### src/rtl/fetch_pc_unit.sv
// fetch_pc_unit: owns the architectural fetch PC, applies PCSrc redirects from EX and
// runs a single-outstanding request/response fetch to IMEM, presenting {inst, PC} to decode.
// Optional feature macro: FETCH_MISALIGN_CHECK_EN
//   defined   : misaligned redirect targets are not fetched; PC goes to the trap vector
//               and o_misaligned pulses together with o_flush.
//   undefined : o_misaligned is tied low and target bits [1:0] are forced to 00.
module fetch_pc_unit #(
   parameter int unsigned     XLEN     = 32,
   parameter logic [XLEN-1:0] RESET_PC = '0
) (
   input  logic            i_clk,
   input  logic            i_rst,
   input  logic            i_redirectValid,
   input  logic [1:0]      i_PCSrc,
   input  logic [XLEN-1:0] i_branchTarget,
   input  logic [XLEN-1:0] i_jalrTarget,
   input  logic [XLEN-1:0] i_mtvec,
   input  logic            i_stall,
   output logic            o_imemReq,
   output logic [XLEN-1:0] o_imemAddr,
   input  logic            i_imemGnt,
   input  logic            i_imemRvalid,
   input  logic [31:0]     i_imemRdata,
   output logic            o_instValid,
   output logic [31:0]     o_inst,
   output logic [XLEN-1:0] o_instPC,
   output logic            o_flush,
   output logic            o_misaligned
);

   localparam logic [1:0]      SRC_SEQ    = 2'b00;
   localparam logic [1:0]      SRC_BRANCH = 2'b01;
   localparam logic [1:0]      SRC_JALR   = 2'b11;
   localparam logic [XLEN-1:0] PC_STEP    = XLEN'(4);

   typedef enum logic [1:0] {
      ST_BOOT    = 2'd0,
      ST_REQ     = 2'd1,
      ST_WAIT    = 2'd2,
      ST_DISCARD = 2'd3
   } state_t;

   state_t          r_state;
   logic [XLEN-1:0] r_pc;
   logic            r_instValid;
   logic [31:0]     r_inst;
   logic [XLEN-1:0] r_instPC;
   logic            r_flush;

   logic            w_redirect;
   logic [XLEN-1:0] w_trapVec;
   logic [XLEN-1:0] w_target;
   logic            w_imemReq;
   logic            w_reqAccepted;

   assign w_redirect    = i_redirectValid & (i_PCSrc != SRC_SEQ);
   assign w_trapVec     = {i_mtvec[XLEN-1:2], 2'b00};
   // A held instruction blocks new requests so no response can overwrite it
   assign w_imemReq     = (r_state == ST_REQ) & ~(r_instValid & i_stall);
   assign w_reqAccepted = w_imemReq & i_imemGnt;

`ifdef FETCH_MISALIGN_CHECK_EN
   logic [XLEN-1:0] w_rawTarget;
   logic            w_targetMisaligned;
   logic            r_misaligned;
   logic            w_unused;

   // Resolve the raw redirect target and flag targets that are not word aligned
   always_comb begin
      w_rawTarget        = w_trapVec;
      w_targetMisaligned = 1'b0;
      case (i_PCSrc)
         SRC_BRANCH: begin
            w_rawTarget        = i_branchTarget;
            w_targetMisaligned = |i_branchTarget[1:0];
         end
         SRC_JALR: begin
            w_rawTarget        = {i_jalrTarget[XLEN-1:1], 1'b0};
            w_targetMisaligned = i_jalrTarget[1];
         end
         default: begin
            w_rawTarget        = w_trapVec;
            w_targetMisaligned = 1'b0;
         end
      endcase
   end

   assign w_target = w_targetMisaligned ? w_trapVec : w_rawTarget;

   // Misaligned-target pulse, aligned with the flush it accompanies
   always_ff @(posedge i_clk or posedge i_rst) begin
      if (i_rst) begin
         r_misaligned <= 1'b0;
      end else begin
         r_misaligned <= w_redirect & w_targetMisaligned;
      end
   end

   assign o_misaligned = r_misaligned;
   assign w_unused     = &{1'b0, i_mtvec[1:0], i_jalrTarget[0]};
`else
   logic w_unused;

   // Resolve the redirect target, always forced to a word boundary
   always_comb begin
      w_target = w_trapVec;
      case (i_PCSrc)
         SRC_BRANCH: w_target = {i_branchTarget[XLEN-1:2], 2'b00};
         SRC_JALR:   w_target = {i_jalrTarget[XLEN-1:2], 2'b00};
         default:    w_target = w_trapVec;
      endcase
   end

   assign o_misaligned = 1'b0;
   assign w_unused     = &{1'b0, i_mtvec[1:0], i_branchTarget[1:0], i_jalrTarget[1:0]};
`endif

   // Fetch FSM, PC register and decode output register
   always_ff @(posedge i_clk or posedge i_rst) begin
      if (i_rst) begin
         r_state     <= ST_BOOT;
         r_pc        <= RESET_PC;
         r_instValid <= 1'b0;
         r_inst      <= '0;
         r_instPC    <= '0;
         r_flush     <= 1'b0;
      end else begin
         r_flush <= w_redirect;

         // Decode consumed the held instruction
         if (r_instValid && !i_stall) begin
            r_instValid <= 1'b0;
         end

         // Redirect wins over stall and sequential advance in every state
         if (w_redirect) begin
            r_pc        <= w_target;
            r_instValid <= 1'b0;
         end

         case (r_state)
            ST_BOOT: begin
               r_state <= ST_REQ;
            end
            ST_REQ: begin
               if (w_reqAccepted) begin
                  r_state <= w_redirect ? ST_DISCARD : ST_WAIT;
               end
            end
            ST_WAIT: begin
               if (i_imemRvalid) begin
                  r_state <= ST_REQ;
                  if (!w_redirect) begin
                     r_inst      <= i_imemRdata;
                     r_instPC    <= r_pc;
                     r_instValid <= 1'b1;
                     r_pc        <= r_pc + PC_STEP;
                  end
               end else if (w_redirect) begin
                  r_state <= ST_DISCARD;
               end
            end
            ST_DISCARD: begin
               if (i_imemRvalid) begin
                  r_state <= ST_REQ;
               end
            end
            default: begin
               r_state <= ST_BOOT;
            end
         endcase
      end
   end

   assign o_imemReq   = w_imemReq;
   assign o_imemAddr  = r_pc;
   assign o_instValid = r_instValid;
   assign o_inst      = r_inst;
   assign o_instPC    = r_instPC;
   assign o_flush     = r_flush;

endmodule
### config.mk
export PLATFORM = ihp-sg13g2
export DESIGN_NAME = fetch_pc_unit
export DESIGN_NICKNAME = d
export VERILOG_FILES = /design/src/rtl/fetch_pc_unit.sv
export SDC_FILE = /design/constraint.sdc
export NUM_CORES = 1
export LEC_CHECK = 0
export BUFFER_PORTS_ARGS = -buffer_cell sg13g2_buf_2
export CAP_MARGIN = 0
export CORE_ASPECT_RATIO = 0.7
export CORE_UTILIZATION = 42
export CTS_CLUSTER_SIZE = 8
export DETAILED_ROUTE_END_ITERATION = 10
export PLACE_DENSITY = 0.74
export SYNTH_ARGS = -nofsm -noshare
export SYNTH_HDL_FRONTEND = slang
export SYNTH_SLANG_ARGS = --single-unit
### constraint.sdc
create_clock -name i_clk -period 5.78 [get_ports i_clk]
set_clock_uncertainty 0.2 [all_clocks]
set_input_delay 0.289 -clock i_clk [delete_from_list [all_inputs] [get_ports i_clk]]
set_output_delay 0.289 -clock i_clk [all_outputs]
set_load 0.01 [all_outputs]
### ihp-sg13g2_excerpts/config.mk
# Excerpt of ihp-sg13g2/config.mk
# A value set with ?= is a default, which the design's own settings replace.
export DONT_USE_CELLS += \
sg13g2_lgcp_1 \
sg13g2_sighold \
sg13g2_slgcp_1 \
sg13g2_dfrbp_2
export MIN_ROUTING_LAYER    ?= Metal2
export MAX_ROUTING_LAYER    ?= Metal5
### ihp-sg13g2_excerpts/tech.lef
# Excerpt of ihp-sg13g2/lef/sg13g2_tech.lef
LAYER Metal1
  TYPE ROUTING ;
  DIRECTION HORIZONTAL ;
  PITCH 0.42 ;
  WIDTH 0.16 ;
END Metal1
LAYER Metal2
  TYPE ROUTING ;
  DIRECTION VERTICAL ;
  PITCH 0.48 ;
  WIDTH 0.20 ;
END Metal2
LAYER Metal3
  TYPE ROUTING ;
  DIRECTION HORIZONTAL ;
  PITCH 0.42 ;
  WIDTH 0.20 ;
END Metal3
LAYER Metal4
  TYPE ROUTING ;
  DIRECTION VERTICAL ;
  PITCH 0.48 ;
  WIDTH 0.20 ;
END Metal4
LAYER Metal5
  TYPE ROUTING ;
  DIRECTION HORIZONTAL ;
  PITCH 0.42 ;
  WIDTH 0.20 ;
END Metal5
# Excerpt of ihp-sg13g2/lef/sg13g2_stdcell.lef
SITE CoreSite
  CLASS CORE ;
  SIZE 0.48 BY 3.78 ;
END CoreSite
### ihp-sg13g2_excerpts/setRC.tcl
# Excerpt of ihp-sg13g2/setRC.tcl
# Resistance in kohm and capacitance in pF, per um of wire. Final timing uses extracted values instead.
set_layer_rc -layer Metal2 -resistance 2.53519E-03 -capacitance 1.69121E-04
set_layer_rc -layer Metal3 -resistance 1.54329E-03 -capacitance 1.82832E-04
set_layer_rc -layer Metal4 -resistance 6.31424E-04 -capacitance 1.66454E-04
set_layer_rc -layer Metal5 -resistance 6.84051E-04 -capacitance 8.57431E-05
set_wire_rc -signal -resistance 2.07259E-03 -capacitance 1.73072E-04
set_wire_rc -clock -resistance 2.48603E-03 -capacitance 1.44812E-04
### ihp-sg13g2_excerpts/cells.lib
/* Excerpt of the cell library that the flow read, with its values unchanged. Cells: for some kinds
   of gate, the type with the most instances after synthesis of run 1. It also covers part of the
   worst setup path after layout of run 1. Delay tables are given for some arcs of that path, cut to
   the rows and columns near its slews and loads. Of an arc's conditions, only those that set its
   delay on the path are kept. Further tables are examples, with their first few index points only.
   Everything else is left out. */
/* ihp-sg13g2/lib/sg13g2_stdcell_typ_1p20V_25C.lib */
library (sg13g2_stdcell_typ_1p20V_25C) {
  delay_model : table_lookup;
  capacitive_load_unit (1,pf);
  leakage_power_unit : "1pW";
  time_unit : "1ns";
  voltage_unit : "1V";
  input_threshold_pct_fall : 50;
  input_threshold_pct_rise : 50;
  nom_temperature : 25;
  nom_voltage : 1.2;
  output_threshold_pct_fall : 50;
  output_threshold_pct_rise : 50;
  slew_lower_threshold_pct_fall : 20;
  slew_lower_threshold_pct_rise : 20;
  slew_upper_threshold_pct_fall : 80;
  slew_upper_threshold_pct_rise : 80;
  operating_conditions (sg13g2_stdcell_typ_1p20V_25C) {
    process : 1;
    temperature : 25;
    voltage : 1.2;
  }
  lu_table_template (TIMING_DELAY_7x7ds1) {
    variable_1 : input_net_transition;
    variable_2 : total_output_net_capacitance;
  }
  power_lut_template (passive_POWER_7x1ds1) {
    variable_1 : input_transition_time;
  }
  cell (sg13g2_buf_1) {
    area : 7.2576;
    pin (X) {
      direction : "output";
      function : "A";
      timing () {
        related_pin : "A";
        timing_sense : positive_unate;
        timing_type : combinational;
        cell_fall (TIMING_DELAY_7x7ds1) {
          index_1 ("0.0186, 0.0966, 0.174, 0.3294");
          index_2 ("0.0234, 0.039, 0.0648, 0.108");
          values ( \
            "0.107891, 0.142774, 0.200168, 0.296146", \
            "0.142136, 0.177085, 0.234525, 0.330515", \
            "0.163464, 0.198522, 0.256115, 0.352066", \
            "0.194589, 0.229552, 0.287209, 0.383192" \
          );
        }
      }
    }
    pin (A) {
      direction : "input";
      capacitance : 0.00226339;
    }
  }
  cell (sg13g2_buf_2) {
    area : 9.072;
    pin (X) {
      direction : "output";
      function : "A";
      timing () {
        related_pin : "A";
        timing_sense : positive_unate;
        timing_type : combinational;
        cell_rise (TIMING_DELAY_7x7ds1) {
          index_1 ("0.0186, 0.0966");
          index_2 ("0.001, 0.0468");
          values ( \
            "0.0560683, 0.126202", \
            "0.0935084, 0.164723" \
          );
        }
      }
    }
    pin (A) {
      direction : "input";
      capacitance : 0.00261926;
    }
  }
  cell (sg13g2_dfrbpq_1) {
    area : 48.9888;
    cell_leakage_power : 510.516;
    pin (Q) {
      direction : "output";
      function : "IQ";
    }
    pin (CLK) {
      direction : "input";
      capacitance : 0.00276968;
      internal_power () {
        rise_power (passive_POWER_7x1ds1) {
          index_1 ("0.0186, 0.0966");
          values ( \
            "0.0110468, 0.0106605" \
          );
        }
      }
    }
    pin (D) {
      direction : "input";
      capacitance : 0.00141962;
    }
    pin (RESET_B) {
      direction : "input";
      capacitance : 0.00508666;
    }
    ff (IQ,IQN) {
      clear : "RESET_B'";
      clocked_on : "CLK";
      next_state : "D";
    }
  }
  cell (sg13g2_dlygate4sd3_1) {
    area : 16.3296;
    pin (X) {
      direction : "output";
      function : "A";
      timing () {
        related_pin : "A";
        timing_sense : positive_unate;
        timing_type : combinational;
        cell_rise (TIMING_DELAY_7x7ds1) {
          index_1 ("0.0186, 0.0966, 0.174");
          index_2 ("0.001, 0.0234, 0.039");
          values ( \
            "0.345051, 0.422955, 0.467798", \
            "0.385669, 0.463611, 0.508373", \
            "0.415674, 0.493533, 0.53849" \
          );
        }
      }
    }
    pin (A) {
      direction : "input";
      capacitance : 0.00150175;
    }
  }
  cell (sg13g2_mux2_1) {
    area : 18.144;
    cell_leakage_power : 246.339;
    pin (X) {
      direction : "output";
      function : "(!S*A0)+(S*A1)";
      timing () {
        related_pin : "S";
        timing_sense : negative_unate;
        timing_type : combinational;
        when : "(A0 * !A1)";
        cell_rise (TIMING_DELAY_7x7ds1) {
          index_1 ("0.174, 0.3294");
          index_2 ("0.001, 0.0234, 0.039");
          values ( \
            "0.169573, 0.238893, 0.282511", \
            "0.198968, 0.268352, 0.312032" \
          );
        }
      }
    }
    pin (A0) {
      direction : "input";
      capacitance : 0.00278055;
    }
    pin (A1) {
      direction : "input";
      capacitance : 0.00288461;
    }
    pin (S) {
      direction : "input";
      capacitance : 0.00505031;
    }
  }
  cell (sg13g2_nand2_1) {
    area : 7.2576;
    cell_leakage_power : 81.2456;
    pin (Y) {
      direction : "output";
      function : "!(A*B)";
    }
    pin (A) {
      direction : "input";
      capacitance : 0.00288593;
    }
    pin (B) {
      direction : "input";
      capacitance : 0.00297812;
    }
  }
  cell (sg13g2_nand2b_1) {
    area : 9.072;
    pin (Y) {
      direction : "output";
      function : "!(!A_N*B)";
      timing () {
        related_pin : "A_N";
        timing_sense : positive_unate;
        timing_type : combinational;
        cell_fall (TIMING_DELAY_7x7ds1) {
          index_1 ("0.3294, 0.6408, 1.263");
          index_2 ("0.001, 0.0234");
          values ( \
            "0.142651, 0.240671", \
            "0.179495, 0.280579", \
            "0.224471, 0.333789" \
          );
        }
      }
    }
    pin (A_N) {
      direction : "input";
      capacitance : 0.00224218;
    }
    pin (B) {
      direction : "input";
      capacitance : 0.00302537;
    }
  }
  cell (sg13g2_nand3b_1) {
    area : 12.7008;
    pin (Y) {
      direction : "output";
      function : "!(!A_N*B*C)";
      timing () {
        related_pin : "C";
        timing_sense : negative_unate;
        timing_type : combinational;
        cell_fall (TIMING_DELAY_7x7ds1) {
          index_1 ("0.0186, 0.0966");
          index_2 ("0.001, 0.0234, 0.039");
          values ( \
            "0.0602347, 0.196311, 0.289526", \
            "0.0852217, 0.226951, 0.320666" \
          );
        }
      }
    }
    pin (A_N) {
      direction : "input";
      capacitance : 0.00222256;
    }
    pin (B) {
      direction : "input";
      capacitance : 0.00297309;
    }
    pin (C) {
      direction : "input";
      capacitance : 0.00298984;
    }
  }
  cell (sg13g2_o21ai_1) {
    area : 9.072;
    cell_leakage_power : 126.64;
    pin (Y) {
      direction : "output";
      function : "!((A1+A2)*B1)";
    }
    pin (A1) {
      direction : "input";
      capacitance : 0.00337155;
    }
    pin (A2) {
      direction : "input";
      capacitance : 0.0033406;
    }
    pin (B1) {
      direction : "input";
      capacitance : 0.00320963;
    }
  }
}
# ---- Use of the excerpt's cells after synthesis of run 1
# cell_type count area_um2
set synth_cells_by_type {}
lappend synth_cells_by_type {dfrbpq_1 100 4898.9}
lappend synth_cells_by_type {mux2_1 62 1124.9}
lappend synth_cells_by_type {nand2_1 43 312.1}
lappend synth_cells_by_type {o21ai_1 36 326.6}
lappend synth_cells_by_type {nand2b_1 25 226.8}
lappend synth_cells_by_type {buf_1 25 181.4}
lappend synth_cells_by_type {buf_2 11 99.8}
lappend synth_cells_by_type {nand3b_1 1 12.7}
lappend synth_cells_by_type {{other types (25)} 180 1877.1}
lappend synth_cells_by_type {total 483 9060.3}

# ---- Slew, load and delay along the final worst setup path of run 1
# Loads are pin plus wire capacitance. Wire resistance can move a delay away from a plain table lookup.
dict set report layout_path_start {
  path_kind {input to register}
  input_arrival_ns 0.2890
}
# cell_type pins edge_in_out input_wire_delay_ns input_slew_ns load_pF cell_delay_ns out_arrival_ns
set layout_arcs {}
lappend layout_arcs {dlygate4sd3_1 {A to X} {rise to rise} 0.0000 0.0001 0.0072 0.3571 0.6461}
lappend layout_arcs {buf_2 {A to X} {rise to rise} 0.0001 0.0494 0.0089 0.0830 0.7293}
lappend layout_arcs {nand3b_1 {C to Y} {rise to fall} 0.0001 0.0306 0.0384 0.2902 1.0195}
lappend layout_arcs {nand2b_1 {A_N to Y} {fall to fall} 0.0006 0.3325 0.0226 0.2376 1.2577}
lappend layout_arcs {buf_1 {A to X} {fall to fall} 0.0003 0.1484 0.0518 0.2191 1.4771}
lappend layout_arcs {buf_1 {A to X} {fall to fall} 0.0012 0.1650 0.0286 0.1726 1.6509}
lappend layout_arcs {buf_1 {A to X} {fall to fall} 0.0002 0.0957 0.0475 0.1950 1.8461}
lappend layout_arcs {buf_1 {A to X} {fall to fall} 0.0007 0.1516 0.0560 0.2296 2.0764}
lappend layout_arcs {mux2_1 {S to X} {fall to rise} 0.0005 0.1777 0.0057 0.1848 2.2617}
dict set report layout_path_end {
  t_arrival_ns 2.2618
  t_required_ns 5.7583
  setup_slack_ns 3.4965
}

==> summary.txt, run 1 <==
Status
  – Status: finished with violations
  – Failing checks: fanout limit

Setup path
  – Crit-path most repeated cell: buf_1
  – R2R Path Start: r_state[1]
  – Critical path data arrival time: approximately 2.3 ns
  – CP Launch Type: input port
  – Crit path kind: input port to flop
  – Critical Path Start: i_imemRvalid
  – Reg2reg path depth: 7
  – Crit path capture: o_instPC[0]
  – Reg2reg end: o_instPC[0]
  – Crit-path cells: dlygate4sd3_1, buf_2, nand3b_1, nand2b_1, buf_1, buf_1, buf_1, buf_1, mux2_1
  – Slowest CP cell: dlygate4sd3_1
  – CP max stage delay: approximately 0.36 ns
  – Worst Path Max Fanout: 8
  – Crit path capture type: flop
  – FF-to-FF setup slack: 3.72 ns
  – CP required: about 5.8 ns

Floorplanning
  – Ports: 236
  – Row count: 32
  – Inserted tap cell count: 0
  – Core box area: 21200 um^2
  – Initial core utilization: between 40% and 50%
  – Die Ht: 158 um
  – Die outline width: 211 um
  – Die area: ~33000 um^2

Synthesis
  – Share of the synthesized area in the top cell type: 54.1%
  – Synth top cells by count: dfrbpq_1, mux2_1, nand2_1, o21ai_1, nand3_1
  – Synth Register Bits: 100
  – Synthesized net count: just over 600
  – Part of the Yosys area used for sequential elements: 54.1%
  – Top-count cell post-synth: dfrbpq_1
  – Library cells used by synthesis: 33
  – Synth area leader: dfrbpq_1
  – Syn Inst Count: 483
  – Warnings, synthesis: 1
  – Mapped Area: 9060 um^2
  – Area contributors post-synth: dfrbpq_1, mux2_1, o21ai_1, nand2_1, nand3_1
  – Prevailing post-synth register cell: dfrbpq_1
  – Mean area per synthesized cell: 18.8 um^2

Cells and area
  – Cell area after layout: 12600 um^2
  – Final nets: 921
  – Diodes inserted: 0
  – Area of the multi-input gates: 3750 um^2
  – Filler cell count: between 1000 and 1500
  – Area Overhead vs Synth: 39.1%
  – Register area: 4900 um^2
  – Final core utilization: 59.5%
  – Fraction of layout cells with a size suffix above 1: a little under a third

GRT
  – Initial antenna violation count: 0
  – Largest net degree at the start of global routing: 17
  – Total congestion overflow: 0
  – Number of global-route vias before repair: 4956
  – First-pass GRT wire length: 35700 um
  – Global Route Usage Sum: 9.64%

Clock tree
  – Post-CTS Setup Inserts: 0
  – H-tree depth: 4
  – Clock slew at reported path FFs: 0.03 ns
  – CTS Buffer Depth: 2
  – Clock tree sinks: 100
  – CTS buffer count: 17
  – CTS resizes: 0
  – CTS tree: built
  – CTS Hold Bufs: 34
  – CTS root buffer: buf_8
  – Clock Latency Late Sink: 0.30 ns

STA
  – Worst slew margin: approximately 86%
  – Slew @ Worst Pin: 0.341 ns
  – Final slew viol count: 0
  – Final setup viols: 0
  – Period utilization: 39.5%
  – RSZ-0062 raised after global routing: false
  – Setup TNS: 0 ns
  – Tmin final: 2.28 ns
  – Fmax: roughly 440 MHz
  – Max-fanout violation count: 1
  – Final hold viol count: 0

Place
  – Port bufs: ~230
  – Placed Area: 11200 um^2
  – DP HPWL: 19300 um
  – Placer Congestion: around 0.61

Route
  – Per-cell routed wire length: 30.3 um
  – Initial DRT Pass Iterations: 4
  – 1st-iter DRT viols: between 200 and 300
  – Final ANT Viol Nets: 0
  – Avg Vias per Cell: 5.84
  – DR vias: 4641
  – DRC Markers: 0
  – DRT Wirelength: between 20000 and 25000 um

Power
  – Static leakage: 641 nW
  – Total Power: 2.49 mW
  – Switching power of the nets: 0.535 mW
  – Power Dens Cells: roughly 200 nW/um^2
  – Clock power frac: 25.4%
  – Logic pwr share: between 20% and 30%
  – Reg power frac: 54.3%
  – Switching share of total power: 21.5%
  – Cell Int Power: between 1.5 and 2 mW
  – VDD IR-drop max: roughly 4.1 mV

Hold path
  – Type of the worst min-delay path: input port to flop

Job
  – Max-cap viol count: 0
cell families after synthesis:
kind of cell	Yosys count	synth area share, %
other	1	0.0801
buffers and inverters	50	4.45
xor gates and xnor gates	22	3.52
muxes	63	12.6
DFF	100	54.1
and+or+nand+nor	158	15.7
AOI/OAI and AO/OA	89	9.54
cell usage in the layout (no fill, tap or decap):
| master | synthesis | final |
|---|---|---|
| a21oi_1 | 26 | 26 |
| inv_1 | 11 | 23 |
| nand2_1 | 43 | 43 |
| nand4_1 | 9 | 9 |
| or2_1 | 2 | 2 |
| or4_1 | 2 | 2 |
| nor3_2 | 1 | 1 |
| nand2b_1 | 25 | 25 |
| and4_1 | 3 | 3 |
| buf_2 | 11 | 228 |
| nor4_1 | 5 | 5 |
| nand3b_1 | 1 | 1 |
| xor2_1 | 11 | 11 |
| and2_1 | 6 | 6 |
| nand3_1 | 28 | 28 |
| dlygate4sd3_1 | 0 | 35 |
| mux2_2 | 1 | 1 |
| tielo | 1 | 1 |
| or3_1 | 1 | 1 |
| buf_1 | 25 | 59 |
| nor2b_1 | 11 | 11 |
| dfrbpq_1 | 100 | 100 |
| nor4_2 | 1 | 1 |
| mux2_1 | 62 | 62 |
| nor2_1 | 15 | 15 |
| a21o_1 | 5 | 5 |
| a22oi_1 | 22 | 22 |
| buf_8 | 2 | 1 |
| nor3_1 | 2 | 2 |
| xnor2_1 | 11 | 11 |
| buf_16 | 0 | 16 |
| and4_2 | 1 | 1 |
| o21ai_1 | 36 | 36 |
| and3_1 | 2 | 2 |
how the worst min path moves through the flow:
stage | from | end | depth (start not counted)
after floorplan | o_instPC[18] | o_instPC[18] | 2
after global placement | o_instPC[24] | o_instPC[24] | 2
after detailed placement | o_instPC[2] | o_instPC[2] | 2
after CTS | i_imemRvalid | r_state[1] | 3
after global routing | i_mtvec[6] | o_imemAddr[6] | 3
final | i_mtvec[10] | o_imemAddr[10] | 3
registers in the layout (all words and copies together) (netlist names):
signal / count
o_flush: 1
r_state: 2
o_instValid: 1
o_inst: 32
o_instPC: 32
o_imemAddr: 32
area by class of cell:
cell class	count	area share [%]
tie	1	0.0576
clock buffer	17	5.95
sequential	100	38.9
clock inverter	12	0.518
timing repair buffer	322	24.3
inverter	11	0.475
multi-input combinational	332	29.8
worst max-delay path, delay by kind of cell:
kind / cells / cell delay (ns)
buffers and inverters: 6 / 1.25
AND/OR/NAND/NOR: 2 / 0.53
multiplexers: 1 / 0.18
routing by layer:
metal,track usage (%),wire length [um]
Metal5,0,40
Metal4,0,366
Metal3,16.7,11800
Metal2,22.5,11900
power by group through the flow:
stage / clock, mW / combinational [mW] / sequential [mW]
final: 0.633 / 0.503 / 1.35
after global routing: 0.667 / 0.544 / 1.38
after CTS: 0.641 / 0.506 / 1.35
after detailed placement: 0 / 0.491 / 1.36
after global placement: 0 / 0.485 / 1.35
after floorplan: 0 / 0.184 / 1.39
stage by stage:
stage	instances	worst slack (ns)	hold WS, ns
after detailed placement	731	3.54	0.0790
after CTS	794	3.67	0.00465
after global placement	731	3.64	0.0718
final	795	3.50	0.0389
after floorplan	483	3.36	0.0877
after global routing	795	3.38	0.0372
Power figures use the tool's default switching activity.
==> run 2: changes to the inputs <==
- clock period: 5.78 -> 2.3 ns (I/O delays scaled with it)
==> run 2 against run 1 <==
Effect of this change: cell count increased by 6.4%; clock-buffer cell count stayed put; final area grew 6.7%; global-route usage is 0.59 points higher; utilization increased by 4.0 points; via count increased by 7.3%; the run still ends with fanout limit unresolved; clock power rose to 2.5 times the previous value; worst hold slack worse by 0.025 ns; first-iteration DRC count is 7.6% lower; sequential cell count is the same; sequential share of layout area is 2.4 points lower; critical path depth unchanged.
==> summary.txt, run 2 (synthesis results as in run 1) <==
STA
  – Final slew viol count: 0
  – Tmin final: 2.08 ns
  – Fmax: 481 MHz
  – Final worst slack: ~0.22 ns
  – Worst slack on hold paths: between 0.01 and 0.015 ns
  – Period utilization: between 90% and 100%
  – Slew @ Worst Pin: 0.405 ns
  – Final setup viols: 0
  – Max-fanout violation count: 1
  – Setup TNS: 0 ns
  – Worst slew margin: between 80% and 90%
  – RSZ-0062 raised after global routing: false
  – Final hold viol count: 0

Route
  – Avg Vias per Cell: 5.89
  – DR vias: 4982
  – Routed wl Metal4: ~830 um
  – 1st-iter DRT viols: 242
  – Routed wl Metal3: 11900 um
  – Per-cell routed wire length: 30.3 um
  – DRC Markers: 0
  – DRT Wirelength: 25600 um
  – Metal2 WL: 12900 um
  – Initial DRT Pass Iterations: 4
  – Final ANT Viol Nets: 0
  – Top Metal Used: Metal5

Setup path
  – Worst Path Max Fanout: 8
  – CP required: 2.28 ns
  – Critical Path Start: i_imemRvalid
  – Reg2reg path depth: 7
  – Critical path data arrival time: between 2 and 2.5 ns
  – CP Launch Type: input port
  – FF-to-FF setup slack: 0.26 ns
  – Crit path kind: input port to flop
  – Crit path capture: o_imemAddr[20]
  – Crit path capture type: flop
  – R2R Path Start: r_state[0]
  – Reg2reg end: o_imemAddr[20]

Floorplanning
  – Die Ht: 158 um
  – Ports: 236
  – Initial core utilization: 42.8%
  – Core box area: roughly 21000 um^2
  – Row count: 32
  – Die area: between 30000 and 40000 um^2
  – Inserted tap cell count: 0
  – Die outline width: approximately 210 um

Cells and area
  – Final core utilization: around 63%
  – Most frequent cells in the layout: buf_2, dfrbpq_1, dlygate4sd3_1
  – Register area: around 5000 um^2
  – Fraction of layout cells with a size suffix above 1: 29.6%
  – Area Overhead vs Synth: 48.3%
  – Final nets: ~970
  – Commonest non-fill, non-tap cell in the layout: buf_2
  – Area of the multi-input gates: around 3800 um^2
  – Diodes inserted: 0
  – Filler cell count: 1000

Power
  – Static leakage: between 600 and 700 nW
  – VDD IR-drop max: slightly above 8 mV
  – Power Dens Cells: 472 nW/um^2

GRT
  – Global Route Usage Sum: 10.2%
  – Total congestion overflow: 0
  – Largest net degree at the start of global routing: 17
  – Number of global-route vias before repair: 5169
  – Initial antenna violation count: 0
  – First-pass GRT wire length: around 38000 um

Hold path
  – Type of the worst min-delay path: input port to flop

Status
  – Status: finished with violations
  – Failing checks: fanout limit

Clock tree
  – CTS tree: built
  – H-tree depth: 4
  – Clock Latency Late Sink: 0.30 ns
  – Clock slew at reported path FFs: 0.03 ns
  – CTS root buffer: buf_8
  – CTS buffer count: 17
  – CTS Buffer Depth: 2
  – CTS resizes: 0
  – Clock tree sinks: 100

Place
  – DP Worst Slack: between 0.4 and 0.5 ns
  – Placer Congestion: 0.605
  – Port bufs: about 230
  – DP HPWL: 19200 um

Job
  – Max-cap viol count: 0
## run 2: metrics by stage
step / std cells / power, mW / area, um^2
floorplan: 483 / 3.94 / 9060
global placement: 729 / 4.61 / 11200
detailed placement: 729 / 4.65 / 11200
CTS: 844 / 6.36 / 13400
global route: 846 / 6.59 / 13400
finish: 846 / 6.35 / 13400
## run 2: where the power goes
part	switching, mW	total [mW]	internal (mW)
combinational	0.595	1.36	0.765
sequential	0.253	3.40	3.15
clock	0.531	1.59	1.06
## run 2: cell type report
type | instances | area share (%)
Sequential cell | 100 | 36.4
Clock inverter | 12 | 0.486
Multi-Input combinational cell | 332 | 27.9
Clock buffer | 17 | 5.58
Inverter | 11 | 0.445
Timing Repair Buffer | 373 | 29.1
Tie cell | 1 | 0.0540
## run 2: per-layer routing
metal,global-route usage (%),vias up
Metal3,16.6,177
Metal4,0.0837,2
Metal5,0,-
Metal1,-,2486
Metal2,25.4,2317
## run 2: worst min path at each step
stage | slack [ns] | start | cells after the start | endpoint
detailed placement | 0.08 | o_instPC[24] | 2 | o_instPC[24]
floorplan | 0.03 | i_imemGnt | 2 | r_state[1]
CTS | 0.0004 | i_jalrTarget[27] | 5 | o_imemAddr[27]
global placement | 0.07 | o_instPC[31] | 2 | o_instPC[31]
finish | 0.01 | i_jalrTarget[27] | 5 | o_imemAddr[27]
global route | 0.03 | i_branchTarget[18] | 5 | o_imemAddr[18]
## run 2: timing repair
item,4_1_cts,5_1_grt
endpoints found under the hold margin,64,0
endpoints found under the setup margin,0,1
setup buffers,0,2
hold buffers,86,0
## run 2: worst max-delay path, cell delays in order
cell           delay, ns
dlygate4sd3_1       0.35
buf_2               0.08
nand3b_1            0.34
nor3_2              0.21
buf_1               0.19
nand4_1             0.16
xor2_1              0.13
a22oi_1             0.09
dlygate4sd3_1       0.38
